### config.mk
export PLATFORM = asap7
export DESIGN_NAME = gpo_pad_ctrl_flat
export DESIGN_NICKNAME = d
export VERILOG_FILES = /design/src/rtl/gpo_pad_ctrl_if.sv /design/src/rtl/gpo_pad_ctrl.sv /design/src/flat_wrapper.sv
export SDC_FILE = /design/constraint.sdc
export NUM_CORES = 1
export LEC_CHECK = 0
export BUFFER_PORTS_ARGS = -buffer_cell BUFx4_ASAP7_75t_R
export CAP_MARGIN = 20
export CORE_MARGIN = 1
export CORE_UTILIZATION = 40
export CORNER = TC
export CTS_BUF_LIST = BUFx2_ASAP7_75t_R
export DETAILED_ROUTE_END_ITERATION = 8
export MAX_ROUTING_LAYER = M5
export PLACE_DENSITY_LB_ADDON = 0.25
export SLEW_MARGIN = 20
export SYNTH_ARGS = -nofsm -noshare
export SYNTH_HDL_FRONTEND = slang
export SYNTH_SLANG_ARGS = --single-unit
### constraint.sdc
# times in ps, capacitances in fF
create_clock -name clk_i -period 580 [get_ports clk_i]
set_input_delay 58 -clock clk_i [delete_from_list [all_inputs] [get_ports clk_i]]
set_output_delay 58 -clock clk_i [all_outputs]
set_load 1 [all_outputs]
### src/rtl/gpo_pad_ctrl_if.sv
// Pad configuration handshake between the core and gpo_pad_ctrl.
// The master holds cfg fields stable while cfg_valid is high and cfg_ready is low.
interface gpo_pad_ctrl_if;
  logic       cfg_valid;
  logic       cfg_ready;
  logic [1:0] cfg_ds;
  logic       cfg_sr;
  logic       cfg_co;
  logic [1:0] cfg_mode;
  logic       cfg_oe;

  modport master (
    output cfg_valid, cfg_ds, cfg_sr, cfg_co, cfg_mode, cfg_oe,
    input  cfg_ready
  );

  modport slave (
    input  cfg_valid, cfg_ds, cfg_sr, cfg_co, cfg_mode, cfg_oe,
    output cfg_ready
  );
endinterface

### src/rtl/gpo_pad_ctrl.sv
// Glitch-safe controller for one EG1 1.8V GPO pad: quiesce, apply, bias-wait, settle, re-enable.
// Latency: do_o 1 cycle in ACTIVE; new config reaches oe_o GUARD+1+SETTLE cycles (plus bias wait) after accept.
// Backpressure: cfg_ready low while a sequence runs and in the cycle a bias loss is taken.
module gpo_pad_ctrl #(
  parameter int unsigned GUARD_CYC    = 4,
  parameter int unsigned SETTLE_CYC   = 8,
  parameter int unsigned BIAS_TMO_CYC = 256
) (
  input  logic          clk_i,
  input  logic          rst_ni,
  gpo_pad_ctrl_if.slave cfg,
  input  logic          data_i,
  input  logic          bias_ok_i,
  output logic          do_o,
  output logic [1:0]    ds_o,
  output logic          sr_o,
  output logic          co_o,
  output logic          oe_o,
  output logic          odp_o,
  output logic          odn_o,
  output logic          busy_o,
  output logic          err_bias_o
);

  localparam int unsigned MAX_GS  = (GUARD_CYC > SETTLE_CYC) ? GUARD_CYC : SETTLE_CYC;
  localparam int unsigned MAX_CYC = (MAX_GS > BIAS_TMO_CYC) ? MAX_GS : BIAS_TMO_CYC;
  localparam int unsigned CNT_W   = $clog2(MAX_CYC + 1);

  localparam logic [CNT_W-1:0] GUARD_LD  = CNT_W'(GUARD_CYC - 1);
  localparam logic [CNT_W-1:0] SETTLE_LD = CNT_W'(SETTLE_CYC - 1);
  localparam logic [CNT_W-1:0] TMO_LD    = CNT_W'(BIAS_TMO_CYC - 1);

  typedef enum logic [2:0] {
    ST_ACTIVE,
    ST_QUIESCE,
    ST_APPLY,
    ST_BIAS_WAIT,
    ST_SETTLE
  } state_t;

  state_t           state_q, state_d;
  logic [CNT_W-1:0] cnt_q, cnt_d;
  logic             bias_s1, bias_s2;
  logic             bias_loss;

  logic [1:0] pend_ds_q, pend_ds_d;
  logic       pend_sr_q, pend_sr_d;
  logic       pend_co_q, pend_co_d;
  logic       pend_odp_q, pend_odp_d;
  logic       pend_odn_q, pend_odn_d;
  logic       pend_oe_q, pend_oe_d;

  logic       do_d, sr_d, co_d, oe_d, odp_d, odn_d, err_d;
  logic [1:0] ds_d;

  assign busy_o = (state_q != ST_ACTIVE);

  always_comb begin
    state_d       = state_q;
    cnt_d         = cnt_q;
    pend_ds_d     = pend_ds_q;
    pend_sr_d     = pend_sr_q;
    pend_co_d     = pend_co_q;
    pend_odp_d    = pend_odp_q;
    pend_odn_d    = pend_odn_q;
    pend_oe_d     = pend_oe_q;
    do_d          = do_o;
    ds_d          = ds_o;
    sr_d          = sr_o;
    co_d          = co_o;
    oe_d          = oe_o;
    odp_d         = odp_o;
    odn_d         = odn_o;
    err_d         = err_bias_o;
    bias_loss     = 1'b0;
    cfg.cfg_ready = 1'b0;

    case (state_q)
      ST_ACTIVE: begin
        do_d          = data_i;
        bias_loss     = (ds_o != 2'b00) && !bias_s2;
        cfg.cfg_ready = !bias_loss;
        if (bias_loss) begin
          // Re-run the sequence with the current pad settings but no bias-dependent drive.
          err_d      = 1'b1;
          pend_ds_d  = 2'b00;
          pend_sr_d  = sr_o;
          pend_co_d  = co_o;
          pend_odp_d = odp_o;
          pend_odn_d = odn_o;
          pend_oe_d  = oe_o;
          oe_d       = 1'b0;
          cnt_d      = GUARD_LD;
          state_d    = ST_QUIESCE;
        end else if (cfg.cfg_valid) begin
          pend_ds_d  = cfg.cfg_ds;
          pend_sr_d  = cfg.cfg_sr;
          pend_co_d  = cfg.cfg_co;
          pend_odp_d = (cfg.cfg_mode == 2'b01);
          pend_odn_d = (cfg.cfg_mode == 2'b10);
          pend_oe_d  = cfg.cfg_oe;
          if (cfg.cfg_ds == 2'b00) err_d = 1'b0;
          oe_d       = 1'b0;
          cnt_d      = GUARD_LD;
          state_d    = ST_QUIESCE;
        end
      end
      ST_QUIESCE: begin
        if (cnt_q == '0) state_d = ST_APPLY;
        else             cnt_d   = cnt_q - CNT_W'(1);
      end
      ST_APPLY: begin
        ds_d  = pend_ds_q;
        sr_d  = pend_sr_q;
        co_d  = pend_co_q;
        odp_d = pend_odp_q;
        odn_d = pend_odn_q;
        if (pend_ds_q != 2'b00) begin
          cnt_d   = TMO_LD;
          state_d = ST_BIAS_WAIT;
        end else begin
          cnt_d   = SETTLE_LD;
          state_d = ST_SETTLE;
        end
      end
      ST_BIAS_WAIT: begin
        if (bias_s2) begin
          cnt_d   = SETTLE_LD;
          state_d = ST_SETTLE;
        end else if (cnt_q == '0) begin
          ds_d    = 2'b00;
          err_d   = 1'b1;
          cnt_d   = SETTLE_LD;
          state_d = ST_SETTLE;
        end else begin
          cnt_d = cnt_q - CNT_W'(1);
        end
      end
      ST_SETTLE: begin
        if (cnt_q == '0) begin
          oe_d    = pend_oe_q;
          state_d = ST_ACTIVE;
        end else begin
          cnt_d = cnt_q - CNT_W'(1);
        end
      end
      default: state_d = ST_ACTIVE;
    endcase
  end

  always_ff @(posedge clk_i) begin
    if (!rst_ni) begin
      state_q    <= ST_ACTIVE;
      cnt_q      <= '0;
      bias_s1    <= 1'b0;
      bias_s2    <= 1'b0;
      pend_ds_q  <= 2'b00;
      pend_sr_q  <= 1'b0;
      pend_co_q  <= 1'b0;
      pend_odp_q <= 1'b0;
      pend_odn_q <= 1'b0;
      pend_oe_q  <= 1'b0;
      do_o       <= 1'b0;
      ds_o       <= 2'b00;
      sr_o       <= 1'b0;
      co_o       <= 1'b0;
      oe_o       <= 1'b0;
      odp_o      <= 1'b0;
      odn_o      <= 1'b0;
      err_bias_o <= 1'b0;
    end else begin
      state_q    <= state_d;
      cnt_q      <= cnt_d;
      bias_s1    <= bias_ok_i;
      bias_s2    <= bias_s1;
      pend_ds_q  <= pend_ds_d;
      pend_sr_q  <= pend_sr_d;
      pend_co_q  <= pend_co_d;
      pend_odp_q <= pend_odp_d;
      pend_odn_q <= pend_odn_d;
      pend_oe_q  <= pend_oe_d;
      do_o       <= do_d;
      ds_o       <= ds_d;
      sr_o       <= sr_d;
      co_o       <= co_d;
      oe_o       <= oe_d;
      odp_o      <= odp_d;
      odn_o      <= odn_d;
      err_bias_o <= err_d;
    end
  end

endmodule
### src/flat_wrapper.sv
// flat-port wrapper written by rule: the top's interface ports become plain ports
module gpo_pad_ctrl_flat 
#(
  parameter int unsigned GUARD_CYC    = 4,
  parameter int unsigned SETTLE_CYC   = 8,
  parameter int unsigned BIAS_TMO_CYC = 256
)
  (clk_i, rst_ni, data_i, bias_ok_i, do_o, ds_o, sr_o, co_o, oe_o, odp_o, odn_o, busy_o, err_bias_o, cfg_cfg_valid, cfg_cfg_ds, cfg_cfg_sr, cfg_cfg_co, cfg_cfg_mode, cfg_cfg_oe, cfg_cfg_ready);
  gpo_pad_ctrl_if cfg_i ();
  input  logic clk_i;
  input  logic rst_ni;
  input  logic data_i;
  input  logic bias_ok_i;
  output logic do_o;
  output logic [1:0] ds_o;
  output logic sr_o;
  output logic co_o;
  output logic oe_o;
  output logic odp_o;
  output logic odn_o;
  output logic busy_o;
  output logic err_bias_o;
  input wire logic [$bits(cfg_i.cfg_valid)-1:0] cfg_cfg_valid;
  input wire logic [$bits(cfg_i.cfg_ds)-1:0] cfg_cfg_ds;
  input wire logic [$bits(cfg_i.cfg_sr)-1:0] cfg_cfg_sr;
  input wire logic [$bits(cfg_i.cfg_co)-1:0] cfg_cfg_co;
  input wire logic [$bits(cfg_i.cfg_mode)-1:0] cfg_cfg_mode;
  input wire logic [$bits(cfg_i.cfg_oe)-1:0] cfg_cfg_oe;
  output wire logic [$bits(cfg_i.cfg_ready)-1:0] cfg_cfg_ready;
  assign cfg_i.cfg_valid = cfg_cfg_valid;
  assign cfg_i.cfg_ds = cfg_cfg_ds;
  assign cfg_i.cfg_sr = cfg_cfg_sr;
  assign cfg_i.cfg_co = cfg_cfg_co;
  assign cfg_i.cfg_mode = cfg_cfg_mode;
  assign cfg_i.cfg_oe = cfg_cfg_oe;
  assign cfg_cfg_ready = cfg_i.cfg_ready;
  gpo_pad_ctrl #(.GUARD_CYC(GUARD_CYC), .SETTLE_CYC(SETTLE_CYC), .BIAS_TMO_CYC(BIAS_TMO_CYC)) u_core (.clk_i(clk_i), .rst_ni(rst_ni), .cfg(cfg_i), .data_i(data_i), .bias_ok_i(bias_ok_i), .do_o(do_o), .ds_o(ds_o), .sr_o(sr_o), .co_o(co_o), .oe_o(oe_o), .odp_o(odp_o), .odn_o(odn_o), .busy_o(busy_o), .err_bias_o(err_bias_o));
endmodule
==> results of run 1 <==
power by group:
part           total (mW)  switching [mW]  internal (mW)
Sequential          0.104          0.0178         0.0865
Combinational       0.164          0.0803         0.0833
Clock              0.0333          0.0220         0.0113
state kept, by name, summed over array words and instances, names as in the netlist, 2 cells and up:
register,flops
u_core.ds_o,2
u_core.state_q,3
u_core.cnt_q,9
u_core.pend_ds_q,2
per-layer routing:
metal / GRT usage, % / wire (um) / vias up / share of wire [%]
M7: - / 0 / - / 0
M6: - / 0 / 0 / 0
M1: - / - / 741 / -
M5: 2.283 / 19 / 0 / 4.0
M4: 2.522 / 24 / 20 / 5.1
M2: 14.50 / 214 / 986 / 45
M3: 11.22 / 217 / 69 / 46
metrics by stage:
stage	instances	total power, mW	hold WS (ps)	util (%)
2_1_floorplan	200	0.2532	48.86	-
3_3_place_gp	266	0.2698	53.33	46.95
3_5_place_dp	266	0.2692	52.43	46.95
4_1_cts	274	0.3002	27.01	47.88
5_1_grt	274	0.3114	23.80	47.88
6_report	274	0.3012	27.95	47.88
placed cells by master, fill, tap and decap left out, types with 3 or more instances in the layout:
cell type and instances:
DFFHQNx1 30, INVx1 25, BUFx4 22, OA211x2 18, NAND2x1 14, AO21x1 13
NOR2x1 13, AND3x1 12, AND2x2 9, OA21x2 8, OR3x1 8, AO32x1 8
BUFx2 6, OAI21x1 4, AOI211x1 4, OR4x1 3
path summary, 6_finish.rpt:
path | endpoint | slack [ps]
min | u_core.bias_s1 | 28
max | cfg_cfg_ready | 229
max reg2reg | u_core.cnt_q[6] | 257
min reg2reg | u_core.bias_s2 | 52
kinds of logic (layout without fill, tap and decap cells):
group | count (synthesis) | count (layout) | synth area share, %
and+or+nand+nor | 69 | 69 | 25.89
AOI/OAI and AO/OA | 62 | 62 | 29.39
buffers and inverters | 38 | 56 | 9.096
DFF | 30 | 30 | 34.99
xor gates and xnor gates | 1 | 1 | 0.6414
layout make-up:
| type | count | area (sq um) |
|---|---|---|
| Clock buffer | 6 | 0.4374 |
| Clock inverter | 2 | 0.1166 |
| Fill cell | 314 | 30.85 |
| Inverter | 26 | 1.181 |
| Multi-Input combinational cell | 132 | 13.98 |
| Sequential cell | 30 | 8.748 |
| Tap cell | 56 | 1.633 |
| Timing Repair Buffer | 22 | 2.245 |
==> key figures, run 1 <==
Logic synthesis
  • Synth top area cells: DFFHQNx1 35%, OA211x2 8.4%, NAND2x1 4.9%
  • Yosys warnings: 1
  • Synth top cells by count: 30 x DFFHQNx1, 25 x INVx1, 18 x OA211x2
  • Count leader, synth: DFFHQNx1
  • Mapped Nets: 212
  • Avg Inst Size Synth: 0.1250 sq um
  • FF+latch count, synth: 30
  • Synth top area share: 34.99%
  • Register area share after synthesis: 34.99%
  • Primary FF master, synth: DFFHQNx1
  • Distinct cells, synth: 32
  • Synthesized area: 25.01 sq um
  • Post-synth top area cell: DFFHQNx1
  • Async SR Flop Fraction: 0%
  • Mapped Cells: 200

Cells and area
  • N_diodes: 0
  • Final Cell Area: 28.34 sq um
  • Share of layout cells above drive strength 1: 35.32%
  • Synthesis-to-finish area growth: 13.35%
  • Final #Nets: 229

Route
  • ANT nets after route: 0
  • Final Routed Wirelength: 475 um
  • Remaining DRCs: 0
  • Vias: 1816
  • DR WL/cell: 1.734 um
  • Via density: 6.628
  • 1st-iter DRT viols: 63
  • Drt pass-1 iters: 2

STA
  • Max-slew violation count: 0
  • Endpoints failing setup: 0
  • Max Fclk: 2853 MHz
  • Setup TNS: 0 ps
  • Post-layout minimum cycle time: 350.5 ps
  • Final Hold Viols: 0
  • Post-route setup slack: 229.5 ps
  • Worst-margin pin slew: 113.5 ps
  • Tcrit/Tclk final: 60.43%
  • Final Skew: 4.761 ps
  • RSZ-0062 raised after global routing: no
  • Worst slew margin: 64.52%

Critical path
  • Levels on crit path: 5
  • WP data required: 522 ps
  • Arr. time, crit path: 293 ps
  • Critical path's largest stage delay: 104 ps
  • Crit-path cells: AND3x4, INVx4, AO21x1, INVx1, BUFx4
  • Worst r2r src: u_core.state_q[0]
  • Worst-path fanout max: 15
  • Cell family with most CP delay: flip-flops
  • Worst Reg-to-Reg Cells: 6
  • Crit path buffers/inverters: 3
  • Setup crit start: u_core.state_q[0]
  • CP Capture Type: output port
  • Critical setup path kind: reg2out
  • CP max-delay cell: DFFHQNx1
  • CP Launch Type: register

Clocking
  • Hold-fix buffers, CTS: 0
  • Post-CTS Setup Bufs: 0
  • Htree depth: 2
  • Clock Latency Late Sink: 52 ps
  • Clk buf depth: 2
  • TritonCTS Sinks: 30
  • Clk slew on worst S/H paths: 31 ps
  • CTS tree: built
  • CTS buffer count: 5
  • Clock Tree Root: BUFx2
  • CTS resizes: 0

Run
  • Max Cap Violations: 0

Power and ir drop
  • VDD IR-drop max: 0.001903 V
  • Lkg Pwr: 24.12 nW
  • Pwr dens: 10630 nW/um^2

Die
  • Die Y: 9.906 um
  • Die ar.: 98.13 sq um
  • Die Width: 9.906 um
  • Row count: 28
  • Initial core utilization: 42.24%
  • Core area: 59.19 sq um
  • Top-Level Pins: 23

Hold path
  • Hold Startpoint: bias_ok_i
  • Min-Delay Path Depth: 2
  • Hold Crit Class: in2reg

GRT
  • Vias in the first global route: 1673
  • Largest net degree at the start of global routing: 29
  • GRT Util Overall: 8.099%
  • GRT overflow: 0
  • First-pass GRT wire length: 774 um

Place
  • Number of port buffers: 22
  • Dpl ws: 262.0 ps
  • Final GP Congestion: 0.5133
  • Cell Area, Placed: 27.79 sq um
  • DP HPWL: 330.7 um

Outcome
  • Status: finished clean
No activity file was read; power rests on OpenSTA's default activity.
==> inputs of run 2 (changes only) <==
--- a/config.mk
+++ b/config.mk
@@ -5,6 +5,7 @@
 export SDC_FILE = /design/constraint.sdc
 export NUM_CORES = 1
 export LEC_CHECK = 0
+export ABC_AREA = 1
 export BUFFER_PORTS_ARGS = -buffer_cell BUFx4_ASAP7_75t_R
 export CAP_MARGIN = 20
 export CORE_MARGIN = 1
==> constraint.sdc (replaced) <==
# times in ps, capacitances in fF
create_clock -name clk_i -period 330 [get_ports clk_i]
set_input_delay 33 -clock clk_i [delete_from_list [all_inputs] [get_ports clk_i]]
set_output_delay 33 -clock clk_i [all_outputs]
set_load 1 [all_outputs]
==> run 2 against run 1 <==
Effect of this change: utilization up 0.54 points; register-to-register slack worse by 230 ps; worst setup slack worse by 200 ps; total power up 130%; critical path depth down 1; flip-flop and latch count unchanged; cell count up 18%; critical endpoint unchanged; largest power group unchanged.
==> key figures, run 2 <==
Clocking
  • CTS tree: built
  • Clk buf depth: 2 (unchanged)
  • TritonCTS Sinks: 30 (unchanged)
  • CTS resizes: 0 (unchanged)
  • Htree depth: 2 (unchanged)
  • CTS buffer count: 5 (unchanged)
  • Clk slew on worst S/H paths: 33 ps (+3 ps)
  • Clock Tree Root: BUFx2
  • Clock Latency Late Sink: 52 ps (about the same)

Logic synthesis
  • Synthesized area: 28.04 sq um (+12%)
  • Distinct cells, synth: 28 (-13%)
  • Primary FF master, synth: DFFHQNx1
  • Yosys warnings: 1 (unchanged)
  • Register area share after synthesis: 31.20% (-3.8 points)
  • Count leader, synth: INVx1
  • Post-synth top area cell: DFFHQNx1
  • Mapped Nets: 243 (+15%)
  • Synth top cells by count: 32 x INVx1, 30 x DFFHQNx1, 29 x NAND2x1
  • Mapped Cells: 231 (+16%)
  • Main combinational cell family by area after synthesis: simple AND/OR/NAND/NOR gates
  • FF+latch count, synth: 30 (unchanged)
  • Post-synthesis xor/xnor area fraction: 2.860% (+2.2 points)
  • Adder-cell share of the synthesized area: 0% (unchanged)
  • Avg Inst Size Synth: 0.1214 sq um (-2.9%)
  • Async SR Flop Fraction: 0% (unchanged)
  • Synth top area cells: DFFHQNx1 31%, AOI21x1 10%, NAND2x1 9.0%
  • Synth top area share: 31.20% (-3.8 points)
  • Area fraction in compound gates after synthesis: 28.50% (-0.89 points)
  • Simple-gate area share of the yosys netlist: 28.86% (+3.0 points)

Power and ir drop
  • Sw Ratio: 47.56% (+7.7 points)
  • Int Pwr: 0.3597 mW (+99%)
  • Total power: 0.6859 mW (+130%)
  • Lkg Pwr: 26.79 nW (+11%)
  • Logic gate share of total power: 62.0% (+7.7 points)
  • Clock share of power: 8.7% (-2.4 points)
  • Pwr dens: 21030 nW/um^2 (+98%)
  • Seq pwr share: 29.3% (-5.3 points)
  • VDD IR-drop max: 0.003651 V (+92%)
  • NetSw: 0.3262 mW (+170%)

Critical path
  • Crit-path cells: INVx1, AOI21x1, NOR2x1, BUFx4
  • Cell family with most CP delay: flip-flops
  • CP Launch Type: register
  • CP Capture Type: output port
  • Critical path's largest stage delay: 79 ps (-24 ps)
  • WP data required: 297 ps (-225 ps)
  • CP max-delay cell: DFFHQNx1
  • Crit path buffers/inverters: 2 (-1)
  • Worst-path fanout max: 6 (-9)
  • Arr. time, crit path: 271 ps (-22 ps)
  • Critical setup path kind: reg2out

Cells and area
  • Max reg flops: 9 (unchanged)
  • Synthesis-to-finish area growth: 16.33%
  • Final Cell Area: 32.62 sq um (+15%)
  • Share of layout cells above drive strength 1: 29.66% (-5.7 points)
  • N_diodes: 0 (unchanged)
  • Commonest non-fill, non-tap cell in the layout: INVx1
  • Most flops, register: u_core.cnt_q
  • Biggest registers after layout: u_core.cnt_q: 9 flops, u_core.state_q: 3 flops
  • Most frequent cells in the layout: 32 x INVx1, 30 x DFFHQNx1, 29 x NAND2x1
  • Final #Nets: 274 (+20%)

Route
  • Final Routed Wirelength: 471 um (-0.84%)
  • ANT nets after route: 0 (unchanged)
  • 1st-iter DRT viols: 36 (-43%)
  • Via density: 5.724 (-14%)
  • Drt pass-1 iters: 4 (+2)
  • DR WL/cell: 1.458 um (-16%)
  • Vias: 1849 (+1.8%)
  • Remaining DRCs: 0 (unchanged)

Outcome
  • Status: finished clean

Die
  • Die Width: 10.37 um (+4.7%)
  • Core area: 67.36 sq um (+14%)
  • Row count: 30 (+7.1%)
  • Initial core utilization: 41.62% (-0.62 points)
  • Die Y: 10.37 um (+4.7%)
  • Die ar.: 107.6 sq um (+9.6%)
  • Top-Level Pins: 23 (unchanged)

Run
  • Max Cap Violations: 0 (unchanged)

STA
  • Post-layout minimum cycle time: 303.5 ps
  • Worst-margin pin slew: 176.9 ps (+63.33 ps)
  • Setup TNS: 0 ps (unchanged)
  • Max-slew violation count: 0 (unchanged)
  • Worst slew margin: 44.73% (-20 points)
  • Tcrit/Tclk final: 91.98%
  • RSZ-0062 raised after global routing: no
  • Final Hold Viols: 0 (unchanged)
  • Endpoints failing setup: 0 (unchanged)
  • Max Fclk: 3295 MHz
  • Final Skew: 4.781 ps (+0.01998 ps)

Hold path
  • Hold Crit Class: in2reg

GRT
  • Vias in the first global route: 1832 (+9.5%)
  • First-pass GRT wire length: 786 um (+1.6%)
  • GRT overflow: 0 (unchanged)
  • GRT Util Overall: 7.390% (-0.71 points)
  • Largest net degree at the start of global routing: 16 (-45%)

Place
  • DP HPWL: 375.2 um (+13%)
  • Final GP Congestion: 0.5937 (+16%)
  • Cell Area, Placed: 31.97 sq um (+15%)
  • Number of port buffers: 22 (unchanged)
-- run 2: cell count changes in the layout (fill, tap and decap cells not counted), sizes merged, moves of 4 or more --
cell	previous run	this run
AND3	14	5
AO32	8	0
AOI21	2	25
BUF	28	33
INV	28	43
NAND2	14	33
NOR2	14	26
OA21	8	4
OA211	18	7
OAI21	4	19
OR3	8	4
-- run 2: worst min-delay path, stage by stage --
cell and delay (ps):
BUFx4 30, OAI21x1 10, NOR2x1 8
-- run 2: area by class of cell --
| class | count | area (sq um) |
|---|---|---|
| Fill cell | 383 | 34.74 |
| Multi-Input combinational cell | 157 | 16.88 |
| Sequential cell | 30 | 8.748 |
| Timing Repair Buffer | 28 | 2.756 |
| Inverter | 40 | 1.910 |
| Tap cell | 60 | 1.750 |
| Clock buffer | 5 | 0.3645 |
| Clock inverter | 3 | 0.2041 |
-- run 2: final timing paths --
kind,start,to,slack (ps),cells past startpoint
setup / recovery,u_core.bias_s2,cfg_cfg_ready,26,4
hold / removal,rst_ni,u_core.state_q[0],14,3
setup reg to reg,u_core.state_q[2],u_core.cnt_q[7],29,8
hold reg to reg,u_core.bias_s1,u_core.bias_s2,48,1
-- run 2: power groups by stage --
stage	Sequential, mW	Combinational [mW]	Clock, mW
after global routing	0.204	0.449	0.0658
after CTS	0.202	0.429	0.0615
after global placement	0.206	0.427	0
after detailed placement	0.207	0.428	0
final	0.201	0.425	0.0596
after floorplan	0.202	0.375	0
-- run 2: per-stage QoR --
step	hold slack (ps)	setup slack [ps]	std cells	util (%)
2_1_floorplan	39.05	58.50	231	-
3_3_place_gp	48.96	42.69	314	47.47
3_5_place_dp	49.25	36.15	314	47.47
4_1_cts	0.4310	24.52	322	48.31
5_1_grt	10.81	11.55	323	48.42
6_report	13.61	26.47	323	48.42
-- run 2: timing repair --
| item | in CTS | in global routing |
|---|---|---|
| setup buffers | 0 | 0 |
| hold buffers | 0 | 1 |
| hold endpoints to repair | 0 | 1 |
-- run 2: kinds of logic (layout without fill, tap and decap cells) --
logic type	Yosys count	count (layout)
simple gates	82	82
flops	30	30
buf+inv	44	76
compound gates	70	70
xor+xnor	5	5
-- run 2: per-layer routing --
| metal | part of all wire [%] | track usage (%) | routed length, um | up-vias |
|---|---|---|---|---|
| M1 | - | - | - | 804 |
| M2 | 44 | 12.63 | 209 | 987 |
| M3 | 49 | 11.36 | 232 | 43 |
| M4 | 3.8 | 2.045 | 18 | 15 |
| M5 | 2.3 | 1.547 | 11 | 0 |
| M6 | 0 | - | 0 | 0 |
| M7 | 0 | - | 0 | - |
==> inputs of run 3 (changes only) <==
--- a/config.mk
+++ b/config.mk
@@ -6,13 +6,13 @@
 export NUM_CORES = 1
 export LEC_CHECK = 0
 export ABC_AREA = 1
-export BUFFER_PORTS_ARGS = -buffer_cell BUFx4_ASAP7_75t_R
 export CAP_MARGIN = 20
 export CORE_MARGIN = 1
 export CORE_UTILIZATION = 40
 export CORNER = TC
 export CTS_BUF_LIST = BUFx2_ASAP7_75t_R
 export DETAILED_ROUTE_END_ITERATION = 8
+export DONT_BUFFER_PORTS = 1
 export MAX_ROUTING_LAYER = M5
 export PLACE_DENSITY_LB_ADDON = 0.25
 export SLEW_MARGIN = 20
==> constraint.sdc (replaced) <==
# times in ps, capacitances in fF
create_clock -name clk_i -period 320 [get_ports clk_i]
set_input_delay 32 -clock clk_i [delete_from_list [all_inputs] [get_ports clk_i]]
set_output_delay 32 -clock clk_i [all_outputs]
set_load 1 [all_outputs]
==> run 3 against run 2 <==
Effect of this change: critical path depth grew 4; hold slack lost 11 ps; combinational power shrank 2%; highest routed layer unchanged.
==> key figures, run 3 (synthesized netlist as in run 2, its figures left out) <==
Clocking
  • CTS buffer count: 5 (unchanged)
  • CTS tree: built
  • Htree depth: 2 (unchanged)
  • CTS resizes: 0 (unchanged)
  • Clock Tree Root: BUFx2
  • Post-CTS Setup Bufs: 0 (unchanged)
  • Clock Latency Late Sink: 52 ps (about the same)
  • Clk buf depth: 2 (unchanged)
  • Clk slew on worst S/H paths: 32 ps (-2 ps)
  • TritonCTS Sinks: 30 (unchanged)

Route
  • Drt pass-1 iters: 2 (-2)
  • Remaining DRCs: 0 (unchanged)
  • ANT nets after route: 0 (unchanged)
  • Via density: 5.938 (+3.7%)
  • Final Routed Wirelength: 477 um (+1.3%)
  • M4 wire length: 34 um (+89%)
  • Wire length on M2: 210 um (+0.48%)
  • Vias: 1829 (-1.1%)
  • M3 wire length: 219 um (-5.6%)
  • 1st-iter DRT viols: 44 (+22%)
  • DR WL/cell: 1.549 um (+6.2%)

STA
  • Setup TNS: 0 ps (unchanged)
  • Tcrit/Tclk final: 87.72%
  • Final Skew: 5.202 ps (+0.4207 ps)
  • Endpoints failing setup: 0 (unchanged)
  • Worst-margin pin slew: 126.0 ps (-50.89 ps)
  • Max Fclk: 3563 MHz
  • RSZ-0062 raised after global routing: no
  • Worst slew margin: 60.63% (+16 points)
  • Final Hold Viols: 0 (unchanged)
  • Max-slew violation count: 0 (unchanged)
  • Post-layout minimum cycle time: 280.7 ps

Cells and area
  • Non-filler cells, final: 308 (-4.6%)
  • Most flops, register: u_core.cnt_q
  • Final #Nets: 259 (-5.5%)
  • Most frequent cells in the layout: 32 x INVx1, 30 x DFFHQNx1, 29 x NAND2x1
  • N_diodes: 0 (unchanged)
  • Max reg flops: 9 (unchanged)
  • Share of layout cells above drive strength 1: 25.40% (-4.3 points)
  • Register Area: 8.748 sq um (unchanged)
  • Final Cell Area: 30.91 sq um (-5.2%)
  • Synthesis-to-finish area growth: 10.25%
  • Biggest registers after layout: u_core.cnt_q: 9 flops, u_core.state_q: 3 flops
  • Commonest non-fill, non-tap cell in the layout: INVx1
  • Area used by multi-input combinational logic: 16.88 sq um (unchanged)
  • Fillers: 367 (-4.2%)

Outcome
  • Status: finished clean

Run
  • Max Cap Violations: 0 (unchanged)

Critical path
  • CP Launch Type: register
  • CP Capture Type: register
  • Worst-path fanout max: 8 (+2)
  • Critical setup path kind: reg2reg
  • Arr. time, crit path: 318 ps (+48 ps)
  • WP data required: 357 ps (+60 ps)

Power and ir drop
  • Total power: 0.6862 mW (about the same)
  • VDD IR-drop max: 0.003896 V (+6.7%)
  • Seq pwr share: 30.4% (+1.1 points)
  • Pwr dens: 22200 nW/um^2 (+5.6%)
  • Lkg Pwr: 24.01 nW (-10%)
  • Logic gate share of total power: 60.8% (-1.2 points)
  • Clock share of power: 8.8% (about the same)
  • NetSw: 0.3324 mW (+1.9%)
  • Sw Ratio: 48.44% (+0.89 points)
  • Int Pwr: 0.3538 mW (-1.6%)

GRT
  • Vias in the first global route: 1755 (-4.2%)
  • Largest net degree at the start of global routing: 13 (-3)
  • GRT Util Overall: 7.428% (+0.038 points)
  • First-pass GRT wire length: 794 um (+1.0%)
  • GRT overflow: 0 (unchanged)

Hold path
  • Hold Crit Class: in2reg

Place
  • Number of port buffers: 0 (-100%)
  • Final GP Congestion: 0.5758 (-3.0%)
  • DP HPWL: 371.2 um (-1.1%)
  • Placed Instances: 294 (-6.4%)
  • Cell Area, Placed: 29.90 sq um (-6.5%)

Die
  • Initial core utilization: 41.62% (unchanged)
  • Die Y: 10.37 um (unchanged)
  • Row count: 30 (unchanged)
  • Core area: 67.36 sq um (unchanged)
  • Die ar.: 107.6 sq um (unchanged)
  • Die Width: 10.37 um (unchanged)
  • Top-Level Pins: 23 (unchanged)
==> run 3: cell count changes in the layout (fill, tap and decap cells not counted) <==
cell   change
BUFx2      +5
BUFx3      +2
BUFx4     -22
INVx2      -1
INVx3      +2
INVx4      -1
==> run 3: path summary, 6_finish.rpt <==
path | from | to | slack [ps] | cells after the start
min reg2reg | u_core.bias_s1 | u_core.bias_s2 | 49 | 1
min | cfg_cfg_ds[0] | u_core.err_bias_o | 3 | 4
max | u_core.state_q[2] | u_core.err_bias_o | 39 | 8
max reg2reg | u_core.state_q[2] | u_core.err_bias_o | 39 | 8
==> run 3: repair_timing <==
action	4_1_cts	5_1_grt
hold buffers	6	0
endpoints found under the hold margin	13	0
setup endpoints to repair	0	0
==> run 3: critical path, cell delays in order, from the launching register on <==
cell and delay, ps:
DFFHQNx1 90, NAND2x2 49, NOR2x2 23, BUFx3 30, INVx1 19, OAI21x1 14, NAND2x1 16, OAI21x1 12
AOI21x1 12
==> run 3: cell type report <==
cell class	instances	share of cell area, %
multi-input combinational	157	54.62
sequential	30	28.30
inverter	40	6.179
tap	60	5.660
timing repair buffer	13	3.396
clock buffer	5	1.179
clock inverter	3	0.6604
==> run 3: power by group through the flow <==
stage | combinational (mW) | sequential (mW) | clock, mW
after global placement | 0.416 | 0.215 | 0
after CTS | 0.420 | 0.209 | 0.0627
after global routing | 0.440 | 0.211 | 0.0657
final | 0.417 | 0.208 | 0.0607
after detailed placement | 0.417 | 0.214 | 0
after floorplan | 0.387 | 0.208 | 0
==> run 3: through the flow <==
step / hold slack, ps / util [%] / worst slack, ps
after detailed placement: 35.84 / 44.39 / 40.30
after global routing: 2.016 / 45.89 / 26.89
after CTS: 2.052 / 45.89 / 38.63
final: 2.574 / 45.89 / 39.30
after floorplan: 38.05 / - / 48.50
after global placement: 35.24 / 44.39 / 39.08
==> run 3: routing by layer <==
metal | track usage (%) | share of wire [%]
M7 | - | 0
M6 | - | 0
M5 | 1.470 | 2.7
M4 | 2.529 | 7.1
M3 | 11.13 | 46
M2 | 12.67 | 44
